<file path="src/rtl/muldiv_pkg.sv">
// Shared op codes, FSM encoding and elaboration helpers for the HI/LO
// multiply/divide unit.
package muldiv_pkg;

   localparam logic [3:0] OP_NOP   = 4'd0;
   localparam logic [3:0] OP_DIV   = 4'd1;
   localparam logic [3:0] OP_DIVU  = 4'd2;
   localparam logic [3:0] OP_MFHI  = 4'd3;
   localparam logic [3:0] OP_MFLO  = 4'd4;
   localparam logic [3:0] OP_MTHI  = 4'd5;
   localparam logic [3:0] OP_MTLO  = 4'd6;
   localparam logic [3:0] OP_MUL   = 4'd7;
   localparam logic [3:0] OP_MULT  = 4'd8;
   localparam logic [3:0] OP_MULTU = 4'd9;
   localparam logic [3:0] OP_MADD  = 4'd10;
   localparam logic [3:0] OP_MADDU = 4'd11;
   localparam logic [3:0] OP_MSUB  = 4'd12;
   localparam logic [3:0] OP_MSUBU = 4'd13;

   localparam logic [1:0] ST_IDLE = 2'd0;
   localparam logic [1:0] ST_MUL  = 2'd1;
   localparam logic [1:0] ST_DIV  = 2'd2;
   localparam logic [1:0] ST_FIX  = 2'd3;

   localparam int MUL_LAT_MIN = 1;

   // A zero-deep multiplier chain would leave nothing between operands and HI/LO.
   function automatic int mul_lat_clamp(input int lat);
      return (lat < MUL_LAT_MIN) ? MUL_LAT_MIN : lat;
   endfunction

   function automatic logic is_mul_class(input logic [3:0] op);
      return (op >= OP_MUL) && (op <= OP_MSUBU);
   endfunction

   function automatic logic is_div_class(input logic [3:0] op);
      return (op == OP_DIV) || (op == OP_DIVU);
   endfunction

   function automatic logic mul_is_signed(input logic [3:0] op);
      return (op == OP_MUL) || (op == OP_MULT) || (op == OP_MADD) || (op == OP_MSUB);
   endfunction

endpackage

</file>
<file path="src/rtl/muldiv_div_core.sv">
// Unsigned radix-2 restoring divider, one quotient bit per cycle.
// done_o pulses one cycle after the last iteration; quotient/remainder then hold.
module muldiv_div_core
   import muldiv_pkg::*;
#(
   parameter int WIDTH = 32
) (
   input  logic             clk_i,
   input  logic             rst_ni,
   input  logic             start_i,
   input  logic             abort_i,
   input  logic [WIDTH-1:0] dividend_i,
   input  logic [WIDTH-1:0] divisor_i,
   output logic             done_o,
   output logic [WIDTH-1:0] quotient_o,
   output logic [WIDTH-1:0] remainder_o
);

   localparam int CW = $clog2(WIDTH + 1);

   logic [WIDTH-1:0] rem_q, rem_d;
   logic [WIDTH-1:0] quo_q, quo_d;
   logic [WIDTH-1:0] dvs_q, dvs_d;
   logic [CW-1:0]    cnt_q, cnt_d;
   logic             busy_q, busy_d;
   logic             done_q, done_d;
   logic [WIDTH:0]   trial_s;
   logic [WIDTH:0]   diff_s;

   assign trial_s = {rem_q, quo_q[WIDTH-1]};
   assign diff_s  = trial_s - {1'b0, dvs_q};

   // Next-state: load on start, one restoring step per busy cycle.
   always_comb begin
      rem_d  = rem_q;
      quo_d  = quo_q;
      dvs_d  = dvs_q;
      cnt_d  = cnt_q;
      busy_d = busy_q;
      done_d = 1'b0;
      if (abort_i) begin
         busy_d = 1'b0;
         cnt_d  = {CW{1'b0}};
      end else if (start_i) begin
         rem_d  = {WIDTH{1'b0}};
         quo_d  = dividend_i;
         dvs_d  = divisor_i;
         cnt_d  = CW'(WIDTH);
         busy_d = 1'b1;
      end else if (busy_q) begin
         if (!diff_s[WIDTH]) begin
            rem_d = diff_s[WIDTH-1:0];
            quo_d = {quo_q[WIDTH-2:0], 1'b1};
         end else begin
            rem_d = trial_s[WIDTH-1:0];
            quo_d = {quo_q[WIDTH-2:0], 1'b0};
         end
         cnt_d = cnt_q - CW'(1);
         if (cnt_q == CW'(1)) begin
            busy_d = 1'b0;
            done_d = 1'b1;
         end else begin
            busy_d = 1'b1;
         end
      end else begin
         busy_d = 1'b0;
      end
   end

   // Divider state registers.
   always_ff @(posedge clk_i or negedge rst_ni) begin
      if (!rst_ni) begin
         rem_q  <= {WIDTH{1'b0}};
         quo_q  <= {WIDTH{1'b0}};
         dvs_q  <= {WIDTH{1'b0}};
         cnt_q  <= {CW{1'b0}};
         busy_q <= 1'b0;
         done_q <= 1'b0;
      end else begin
         rem_q  <= rem_d;
         quo_q  <= quo_d;
         dvs_q  <= dvs_d;
         cnt_q  <= cnt_d;
         busy_q <= busy_d;
         done_q <= done_d;
      end
   end

   assign done_o      = done_q;
   assign quotient_o  = quo_q;
   assign remainder_o = rem_q;

endmodule

</file>
<file path="src/rtl/muldiv_iter.sv">
// MIPS HI/LO multiply/divide unit: pipelined multiplier with accumulate,
// iterative divider with sign fix-up, valid/ready request port and flush.
module muldiv_iter
   import muldiv_pkg::*;
#(
   parameter int WIDTH   = 32,
   parameter int MUL_LAT = 2
) (
   input  logic             Clk,
   input  logic             resetn,
   input  logic             flush,
   input  logic             req_valid,
   output logic             req_ready,
   input  logic [3:0]       req_op,
   input  logic [WIDTH-1:0] rs_in,
   input  logic [WIDTH-1:0] rt_in,
   output logic [WIDTH-1:0] res_out,
   output logic             res_valid,
   output logic             busy,
   output logic [WIDTH-1:0] hi_out,
   output logic [WIDTH-1:0] lo_out
);

   localparam int LAT = mul_lat_clamp(MUL_LAT);
   localparam int W2  = 2 * WIDTH;
   localparam int LCW = (LAT > 1) ? $clog2(LAT) : 1;
   localparam logic [WIDTH-1:0] MIN_NEG = {1'b1, {(WIDTH-1){1'b0}}};

   logic [1:0]       state_q, state_d;
   logic [WIDTH-1:0] hi_q, hi_d, lo_q, lo_d, res_q, res_d;
   logic             res_valid_q, res_valid_d;
   logic [3:0]       op_q, op_d;
   logic [LCW-1:0]   lat_cnt_q, lat_cnt_d;
   logic [W2-1:0]    pipe_q [LAT];
   logic             q_neg_q, q_neg_d, r_neg_q, r_neg_d;
   logic             div0_q, div0_d, ovf_q, ovf_d;
   logic [WIDTH-1:0] dvd_q, dvd_d;

   logic             accept_s, mf_fire_s, mul_start_s, div_start_s, div_done_s;
   logic             div_signed_s, a_neg_s, b_neg_s;
   logic [W2-1:0]    a_ext_s, b_ext_s, prod_s, acc_s, mul_final_s;
   logic [WIDTH-1:0] a_mag_s, b_mag_s, quo_s, rem_s, quo_fix_s, rem_fix_s;

   assign accept_s    = req_valid && req_ready && !flush;
   assign mf_fire_s   = accept_s && ((req_op == OP_MFHI) || (req_op == OP_MFLO));
   assign mul_start_s = accept_s && is_mul_class(req_op);
   assign div_start_s = accept_s && is_div_class(req_op);

   assign a_ext_s = mul_is_signed(req_op) ? {{WIDTH{rs_in[WIDTH-1]}}, rs_in}
                                          : {{WIDTH{1'b0}}, rs_in};
   assign b_ext_s = mul_is_signed(req_op) ? {{WIDTH{rt_in[WIDTH-1]}}, rt_in}
                                          : {{WIDTH{1'b0}}, rt_in};
   assign prod_s  = a_ext_s * b_ext_s;
   assign acc_s   = {hi_q, lo_q};

   // Accumulate is applied on the last pipeline stage, against the live HI/LO.
   always_comb begin
      mul_final_s = pipe_q[LAT-1];
      case (op_q)
         OP_MADD, OP_MADDU: mul_final_s = acc_s + pipe_q[LAT-1];
         OP_MSUB, OP_MSUBU: mul_final_s = acc_s - pipe_q[LAT-1];
         default:           mul_final_s = pipe_q[LAT-1];
      endcase
   end

   assign div_signed_s = (req_op == OP_DIV);
   assign a_neg_s      = div_signed_s && rs_in[WIDTH-1];
   assign b_neg_s      = div_signed_s && rt_in[WIDTH-1];
   assign a_mag_s      = a_neg_s ? ({WIDTH{1'b0}} - rs_in) : rs_in;
   assign b_mag_s      = b_neg_s ? ({WIDTH{1'b0}} - rt_in) : rt_in;
   assign quo_fix_s    = q_neg_q ? ({WIDTH{1'b0}} - quo_s) : quo_s;
   assign rem_fix_s    = r_neg_q ? ({WIDTH{1'b0}} - rem_s) : rem_s;

   muldiv_div_core #(.WIDTH(WIDTH)) u_div_core (
      .clk_i       (Clk),
      .rst_ni      (resetn),
      .start_i     (div_start_s),
      .abort_i     (flush),
      .dividend_i  (a_mag_s),
      .divisor_i   (b_mag_s),
      .done_o      (div_done_s),
      .quotient_o  (quo_s),
      .remainder_o (rem_s)
   );

   // Control FSM and HI/LO/result next-state; flush discards everything pending.
   always_comb begin
      state_d     = state_q;
      hi_d        = hi_q;
      lo_d        = lo_q;
      res_d       = res_q;
      res_valid_d = 1'b0;
      op_d        = op_q;
      lat_cnt_d   = lat_cnt_q;
      q_neg_d     = q_neg_q;
      r_neg_d     = r_neg_q;
      div0_d      = div0_q;
      ovf_d       = ovf_q;
      dvd_d       = dvd_q;
      if (flush) begin
         state_d = ST_IDLE;
      end else begin
         case (state_q)
            ST_IDLE: begin
               if (accept_s) begin
                  case (req_op)
                     OP_MTHI: hi_d  = rs_in;
                     OP_MTLO: lo_d  = rs_in;
                     OP_MFHI: res_d = hi_q;
                     OP_MFLO: res_d = lo_q;
                     OP_DIV, OP_DIVU: begin
                        state_d = ST_DIV;
                        q_neg_d = a_neg_s ^ b_neg_s;
                        r_neg_d = a_neg_s;
                        div0_d  = (rt_in == {WIDTH{1'b0}});
                        ovf_d   = div_signed_s && (rs_in == MIN_NEG) && (rt_in == {WIDTH{1'b1}});
                        dvd_d   = rs_in;
                     end
                     default: begin
                        if (is_mul_class(req_op)) begin
                           state_d   = ST_MUL;
                           op_d      = req_op;
                           lat_cnt_d = {LCW{1'b0}};
                        end else begin
                           state_d = ST_IDLE;
                        end
                     end
                  endcase
               end else begin
                  state_d = ST_IDLE;
               end
            end
            ST_MUL: begin
               if (lat_cnt_q == LCW'(LAT - 1)) begin
                  state_d = ST_IDLE;
                  if (op_q == OP_MUL) begin
                     res_d       = mul_final_s[WIDTH-1:0];
                     res_valid_d = 1'b1;
                  end else begin
                     hi_d = mul_final_s[W2-1:WIDTH];
                     lo_d = mul_final_s[WIDTH-1:0];
                  end
               end else begin
                  lat_cnt_d = lat_cnt_q + LCW'(1);
               end
            end
            ST_DIV: begin
               if (div_done_s) begin
                  state_d = ST_FIX;
               end else begin
                  state_d = ST_DIV;
               end
            end
            ST_FIX: begin
               state_d = ST_IDLE;
               if (div0_q) begin
                  lo_d = {WIDTH{1'b1}};
                  hi_d = dvd_q;
               end else if (ovf_q) begin
                  lo_d = MIN_NEG;
                  hi_d = {WIDTH{1'b0}};
               end else begin
                  lo_d = quo_fix_s;
                  hi_d = rem_fix_s;
               end
            end
            default: state_d = ST_IDLE;
         endcase
      end
   end

   // Architectural and control registers.
   always_ff @(posedge Clk or negedge resetn) begin
      if (!resetn) begin
         state_q     <= ST_IDLE;
         hi_q        <= {WIDTH{1'b0}};
         lo_q        <= {WIDTH{1'b0}};
         res_q       <= {WIDTH{1'b0}};
         res_valid_q <= 1'b0;
         op_q        <= OP_NOP;
         lat_cnt_q   <= {LCW{1'b0}};
         q_neg_q     <= 1'b0;
         r_neg_q     <= 1'b0;
         div0_q      <= 1'b0;
         ovf_q       <= 1'b0;
         dvd_q       <= {WIDTH{1'b0}};
      end else begin
         state_q     <= state_d;
         hi_q        <= hi_d;
         lo_q        <= lo_d;
         res_q       <= res_d;
         res_valid_q <= res_valid_d;
         op_q        <= op_d;
         lat_cnt_q   <= lat_cnt_d;
         q_neg_q     <= q_neg_d;
         r_neg_q     <= r_neg_d;
         div0_q      <= div0_d;
         ovf_q       <= ovf_d;
         dvd_q       <= dvd_d;
      end
   end

   // Multiplier retiming chain; stage 0 only loads on an accepted multiply.
   always_ff @(posedge Clk or negedge resetn) begin
      if (!resetn) begin
         for (int i = 0; i < LAT; i++) pipe_q[i] <= {W2{1'b0}};
      end else begin
         if (mul_start_s) pipe_q[0] <= prod_s;
         for (int i = 1; i < LAT; i++) pipe_q[i] <= pipe_q[i-1];
      end
   end

   // An MF read owns the result port in its cycle, even over a coincident MUL pulse.
   assign res_out   = mf_fire_s ? ((req_op == OP_MFHI) ? hi_q : lo_q) : res_q;
   assign res_valid = res_valid_q | mf_fire_s;
   assign req_ready = (state_q == ST_IDLE);
   assign busy      = (state_q != ST_IDLE);
   assign hi_out    = hi_q;
   assign lo_out    = lo_q;

endmodule

</file>
<file path="config.mk">
export PLATFORM = asap7
export DESIGN_NAME = muldiv_iter
export DESIGN_NICKNAME = d
export VERILOG_FILES = /design/src/rtl/muldiv_pkg.sv /design/src/rtl/muldiv_div_core.sv /design/src/rtl/muldiv_iter.sv
export SDC_FILE = /design/constraint.sdc
export NUM_CORES = 2
export LEC_CHECK = 0
export BUFFER_PORTS_ARGS = -buffer_cell BUFx2_ASAP7_75t_R
export CAP_MARGIN = 25
export CORE_ASPECT_RATIO = 0.5
export CORE_MARGIN = 1
export CORE_UTILIZATION = 59
export CORNER = TC
export DETAILED_ROUTE_END_ITERATION = 10
export MAX_ROUTING_LAYER = M5
export PLACE_DENSITY = 0.81
export SLEW_MARGIN = 20
export SYNTH_ARGS = -nofsm -noshare
export SYNTH_HDL_FRONTEND = slang
export SYNTH_HIERARCHICAL = 1
export SYNTH_MINIMUM_KEEP_SIZE = 0
export SYNTH_SLANG_ARGS = --single-unit
</file>
<file path="constraint.sdc">
# times in ps, capacitances in fF
create_clock -name Clk -period 1590 [get_ports Clk]
set_clock_uncertainty 5 [all_clocks]
set_input_delay 79.5 -clock Clk [delete_from_list [all_inputs] [get_ports Clk]]
set_output_delay 79.5 -clock Clk [all_outputs]
set_load 3 [all_outputs]
</file>
# Word level (Yosys, flattened, before mapping)
# Index checks and enable logic that the tools add are counted.
# totals
word_cells	166
ramBits	0
rom_bits	0
regBits	372
latch_bits	0
memories	0
# op_classes
n_lt_le_gt_ge	2
shifts	0
n_reduce_logical	37
div_mod_pow	0
eq_ne	32
n_mux	61
addsub	9
bitwise	4
n_mul	1
# op_table
operator	n
32-bit 2-to-1 mux	26
32-bit one-hot mux with 3 select lines	2
64-bit 2-to-1 mux	2
32-bit one-hot mux with 2 select lines	2
64-bit one-hot mux with 2 select lines	1
1-bit by 32-bit subtractor with 32-bit output (first input constant)	4
64-bit adder	1
32-bit == test (second input constant)	2
64-bit by 64-bit multiplier with 64-bit output	1
64-bit subtractor	1
33-bit by 32-bit subtractor with 33-bit output	1
32-bit logical NOT	1
4-bit == test (second input constant)	7
4-bit by 3-bit == test with 1-bit output (second input constant)	5
1-bit 2-to-1 mux	19
6-bit 2-to-1 mux	3
6-bit AND reduction	3
1-bit logical AND	10
5-bit AND reduction	2
4-bit by 2-bit == test with 1-bit output (second input constant)	2
2-bit by 1-bit != test with 1-bit output (second input constant)	4
2-bit != test (second input constant)	4
2-bit one-hot mux with 4 select lines	1
6-bit by 1-bit == test with 1-bit output (second input constant)	1
other kinds (26)	41

# Depth between registers and ports, before layout
# depth
word_depth	7
mapped_depth	44

# Cells and area by module
# Netlist, hierarchy kept.
# modules_own_cells
mod	cells_per_inst	area_each_um2	instances
muldiv_iter	9089	1018.646	1
muldiv_div_core	790	109.131	1

# Worst setup path before layout
# Ideal clock, no wire load.
# synth_timing
kind	input port to flip-flop
startpoint	input req_op[1]
endpoint	register pipe_q[127] (netlist bit)
n_path_buf	9
path_slack_ps	-19.0
setup_time_ps	18.8
arrival_time_ps	1585.2
path_stages	41
cell_sequence	BUFx3 -> NAND2x1 -> NAND2x1 -> OAI22x1 -> BUFx2 -> BUFx2 -> BUFx2 -> BUFx2 -> BUFx2 -> BUFx2 -> BUFx2 -> BUFx2 -> AND3x1 -> INVx1 -> FAx1 -> XNOR2x2 -> XNOR2x2 -> FAx1 -> [... 5 more ...] -> FAx1 -> INVx1 -> FAx1 -> INVx1 -> FAx1 -> XNOR2x2 -> XNOR2x2 -> XNOR2x2 -> XNOR2x2 -> XNOR2x2 -> XNOR2x2 -> XNOR2x2 -> XNOR2x2 -> XNOR2x2 -> XNOR2x2 -> XNOR2x2 -> XOR2x2 -> OA21x2
# synth_via
elab_chain_cells	6
# synth_lines
element	line	rtl
from (decl)	muldiv_iter.sv:14	input logic [3:0] req_op,
4-bit by 3-bit == test with 1-bit output or 4-bit == test (tied branches)	muldiv_pkg.sv:41	return (op == OP_MUL) || (op == OP_MULT) || (op == OP_MADD) || (op == OP_MSUB);
1-bit logical OR (3 in a row)	muldiv_pkg.sv:41	
64-bit 2-to-1 mux, on equally long branches	muldiv_iter.sv:49, muldiv_iter.sv:51	
64-bit by 64-bit multiplier with 64-bit output	muldiv_iter.sv:53	assign prod_s = a_ext_s * b_ext_s;
to (decl)	muldiv_iter.sv:34	logic [W2-1:0] pipe_q [LAT];
# Parallel ways exist; a longest one is shown, timed or not.
# A chain may end at the register's enable or synchronous reset.

# Worst setup path in the final report
# layout_timing
startpoint	input req_op[3]
endpoint	register pipe_q[127] (netlist bit)
# The elaborated chain is that of the path after synthesis.

==> impl_metrics.py <==
metrics = {
    "routing": {
        "dr_wl_m4_microns": 6070,
        "wl_m2_microns": 8030,
        "via_per_inst": 7.97,
        "ant_nets": 0,
        "drtPass1Iterations": 8,
        "drt_iter0_drc": 2705,
        "vias": 82310,
        "wl_per_cell_microns": 2.85,
        "totalWireLength_microns": 29500,
        "drc": 0,
        "wl_m3_microns": 14500,
        "topRoutingLayerUsed": "M5",
    },
    "global_route": {
        "grt-ovfl-total": 0,
        "grt_usage": 0.218,
        "grt_max_degree": 99,
        "grt_pass1_wl_microns": 43600,
        "grt_pass1_vias": 74458,
    },
    "logic_synthesis": {
        "postSynthAreaPerCell_sq_um": 0.114,
        "synth-seq-area-share": 0.125,
        "ys_warn_count": 33,
        "synth.area.top_cells": "FAx1 22%, DFFASRHQNx1 13%, XNOR2x2 10%",
        "synth_largest_area_cell": "FAx1",
        "ys.flop_type": "DFFASRHQNx1",
        "netlist_instances": 9879,
        "synth_top_area_share": 0.219,
        "ys_ff_latch": 372,
        "yosysUniqueCellTypes": 50,
        "syn_area_sq_um": 1130,
        "async_flop_share": 1.00,
    },
    "layout": {
        "drive_gt1_frac": 0.361,
        "antenna_cells": 0,
        "final_net_count": 11253,
        "n_fill_cell": 9424,
        "area_growth_pct": 1.71,
    },
    "floorplanning": {
        "ios": 171,
        "initial_core_util": 0.593,
        "die_y_microns": 32.9,
        "core_sq_um": 1900,
        "fp.dieArea_sq_um": 2100,
        "rows": 114,
        "dieWidth_microns": 63.8,
    },
    "critical_path": {
        "crit_cells": 34,
        "r2r-end": "hi_out[27]$_DFFE_PN0P_",
        "ff2ff_setup_slack_ps": 722,
        "path_buf_inv": 11,
        "crit_type": "input port to flip-flop",
        "rr_startpoint": "pipe_q[4]$_DFF_PN0_",
        "worstPathRequired_ps": 1648,
        "slowest_stage": "FAx1",
        "critical-path-max-stage-delay_ps": 130,
        "ff2ff_path_depth": 18,
        "start_kind": "input port",
        "critPathArrivalTime_ps": 1424,
        "worstPathMaxFanout": 18,
        "cp-end-kind": "flip-flop",
        "path_delay_family": "adder cells",
    },
    "clocking": {
        "cts_root_buffer": "BUFx16f",
        "path_clk_slew_ps": 16,
        "tritoncts": "done",
        "cts-buffers-inserted": 21,
        "h-tree-depth": 1,
        "worstSkewPairLatency_ps": 86,
        "clock_path_buffers": 3,
        "clock-sinks": 372,
        "cts.repair.resized": 0,
    },
    "min_path": {
        "hold_path_class": "input port to asynchronous set/reset pin",
    },
    "sta": {
        "rsz0062_at_grt": "no",
        "hold_viol": 0,
        "max-slew-margin-rel": 0.187,
        "fin_setup_tns_ps": 0,
        "worstMarginPinSlew_ps": 260,
        "max_freq_mhz": 732,
        "setup_viol": 0,
        "final.min_clock_period_ps": 1365,
        "finalCritPeriodShare": 0.859,
        "maxSlewViolCount": 0,
    },
    "placement": {
        "io_buffers": 170,
        "dpl.hpwl_microns": 23800,
        "gp_congestion": 0.764,
    },
    "job": {
        "cap_violations": 0,
    },
    "run_status": {
        "status": "finished clean",
    },
}
==> metal layers <==
| layer | up-vias | global-route usage |
|---|---|---|
| M7 | - | - |
| M6 | 0 | - |
| M5 | 0 | 0.0284 |
| M4 | 623 | 0.0726 |
| M3 | 8324 | 0.346 |
| M2 | 46435 | 0.372 |
| M1 | 26928 | - |
==> worst register-to-register path: stages, from the launching register on <==
cell and delay (ps):
DFFASRHQNx1 102, AND5x2 69, AND4x1 76, AND5x2 86, AND3x1 60, AND2x2 33, AND5x1 47, AND2x2 34
AO21x1 25, XNOR2x2 40, OR2x2 26, MAJx2 33, MAJx2 30, AOI21x1 23, NOR2x1 21, OA211x2 52
OA21x2 32, OR3x1 31, AO32x1 32
==> synth_stat cells (6+ instances only) <==
master       number
AO32x1           62
NOR2x1          251
AO21x1          391
AOI22x1          15
INVx1          2410
AO221x1          57
BUFx6f            6
DFFASRHQNx1     372
OA211x2         174
INVx2            10
AO31x2            9
AO22x1           29
MAJx2           269
FAx1           1211
NAND2x1         415
XNOR2x2         725
OA21x2          315
AND3x1          207
OAI22x1          35
AND5x1           11
AND2x2         1200
AOI211x1         20
OAI21x1          63
OA222x2           9
OA22x2           30
AOI21x1         117
OA31x2           13
OR5x1             6
XNOR2x1          16
XOR2x2          332
AND4x1           51
BUFx2           567
OR4x1            26
NAND3x1          22
NOR3x1           14
OR2x2           182
BUFx3            10
OR3x1           207
==> cells by family (layout without fill, tap and decap cells) <==
| kind of cell | Yosys count | count (layout) | synth area share |
|---|---|---|---|
| xor gates and xnor gates | 1073 | 1073 | 0.153 |
| DFF | 372 | 372 | 0.125 |
| and+or+nand+nor | 2597 | 2597 | 0.206 |
| buffers and inverters | 3008 | 2743 | 0.133 |
| AOI/OAI and AO/OA | 1347 | 1347 | 0.133 |
| adders and majority gates | 1480 | 1480 | 0.250 |
| other | 2 | 372 | 0.0000776 |
==> per-stage QoR <==
stage	utilization	cells	hold WS, ps	cell area [sq um]	setup WS [ps]
6_report	0.603	10328	9.54	1150	225
5_1_grt	0.603	10328	9.59	1150	176
4_1_cts	0.602	10324	11.5	1150	239
3_5_place_dp	0.596	10286	44.6	1130	148
3_3_place_gp	0.596	10285	44.2	1130	165
2_1_floorplan	-	10249	43.4	1140	2.93
==> what timing repair did <==
| action | CTS | global route |
|---|---|---|
| hold buffers | 1 | 0 |
| setup buffers | 0 | 0 |
| hold endpoints to repair | 4 | 0 |
==> how the worst max path moves through the flow <==
| stage | from | end | slack, ps |
|---|---|---|---|
| detailed placement | req_op[1] | pipe_q[127]$_DFFE_PN0P_ | 148 |
| floorplan | req_op[1] | pipe_q[127]$_DFFE_PN0P_ | 3 |
| global placement | req_op[1] | pipe_q[127]$_DFFE_PN0P_ | 165 |
| global route | req_op[1] | pipe_q[127]$_DFFE_PN0P_ | 176 |
| CTS | req_op[1] | pipe_q[127]$_DFFE_PN0P_ | 239 |
| finish | req_op[3] | pipe_q[127]$_DFFE_PN0P_ | 225 |
==> flip-flops by register name, indices dropped and copies added, names as in the netlist <==
signal,count
q_neg_q,1
dvd_q,32
state_q,2
u_div_core/dvs_q,32
u_div_core/done_o,1
r_neg_q,1
op_q,4
u_div_core/busy_q,1
u_div_core/remainder_o,32
u_div_core/quotient_o,32
hi_out,32
div0_q,1
res_q,32
lo_out,32
ovf_q,1
pipe_q,128
res_valid_q,1
lat_cnt_q,1
u_div_core/cnt_q,6
==> placed cells by master (no fill, tap or decap), types with 18 or more instances in the layout <==
| master | instances |
|---|---|
| AND2x2 | 1200 |
| AND3x1 | 207 |
| AND4x1 | 51 |
| AO21x1 | 390 |
| AO221x1 | 57 |
| AO22x1 | 29 |
| AO32x1 | 62 |
| AOI211x1 | 20 |
| AOI21x1 | 117 |
| BUFx2 | 171 |
| BUFx24 | 20 |
| BUFx3 | 92 |
| BUFx6f | 18 |
| DFFASRHQNx1 | 372 |
| FAx1 | 1211 |
| INVx1 | 2409 |
| MAJx2 | 269 |
| NAND2x1 | 414 |
| NAND3x1 | 22 |
| NOR2x1 | 251 |
| OA211x2 | 174 |
| OA21x2 | 315 |
| OA22x2 | 30 |
| OAI21x1 | 63 |
| OAI22x1 | 35 |
| OR2x2 | 182 |
| OR3x1 | 207 |
| OR4x1 | 26 |
| TIEHIx1 | 372 |
| XNOR2x2 | 725 |
| XOR2x2 | 332 |
==> cell type report <==
type | instances | area [sq um] | share of cell area
Inverter | 2421 | 106 | 0.0925
Clock inverter | 7 | 1.59 | 0.00139
Tie cell | 372 | 16.3 | 0.0142
Multi-Input combinational cell | 6497 | 837 | 0.730
Clock buffer | 30 | 10.4 | 0.00909
Timing Repair Buffer | 285 | 24.8 | 0.0216
Tap cell | 344 | 10.0 | 0.00875
Sequential cell | 372 | 141 | 0.123
Power is not shown: default switching activity piles up to over one toggle a cycle in this logic, so the estimate is an artifact.
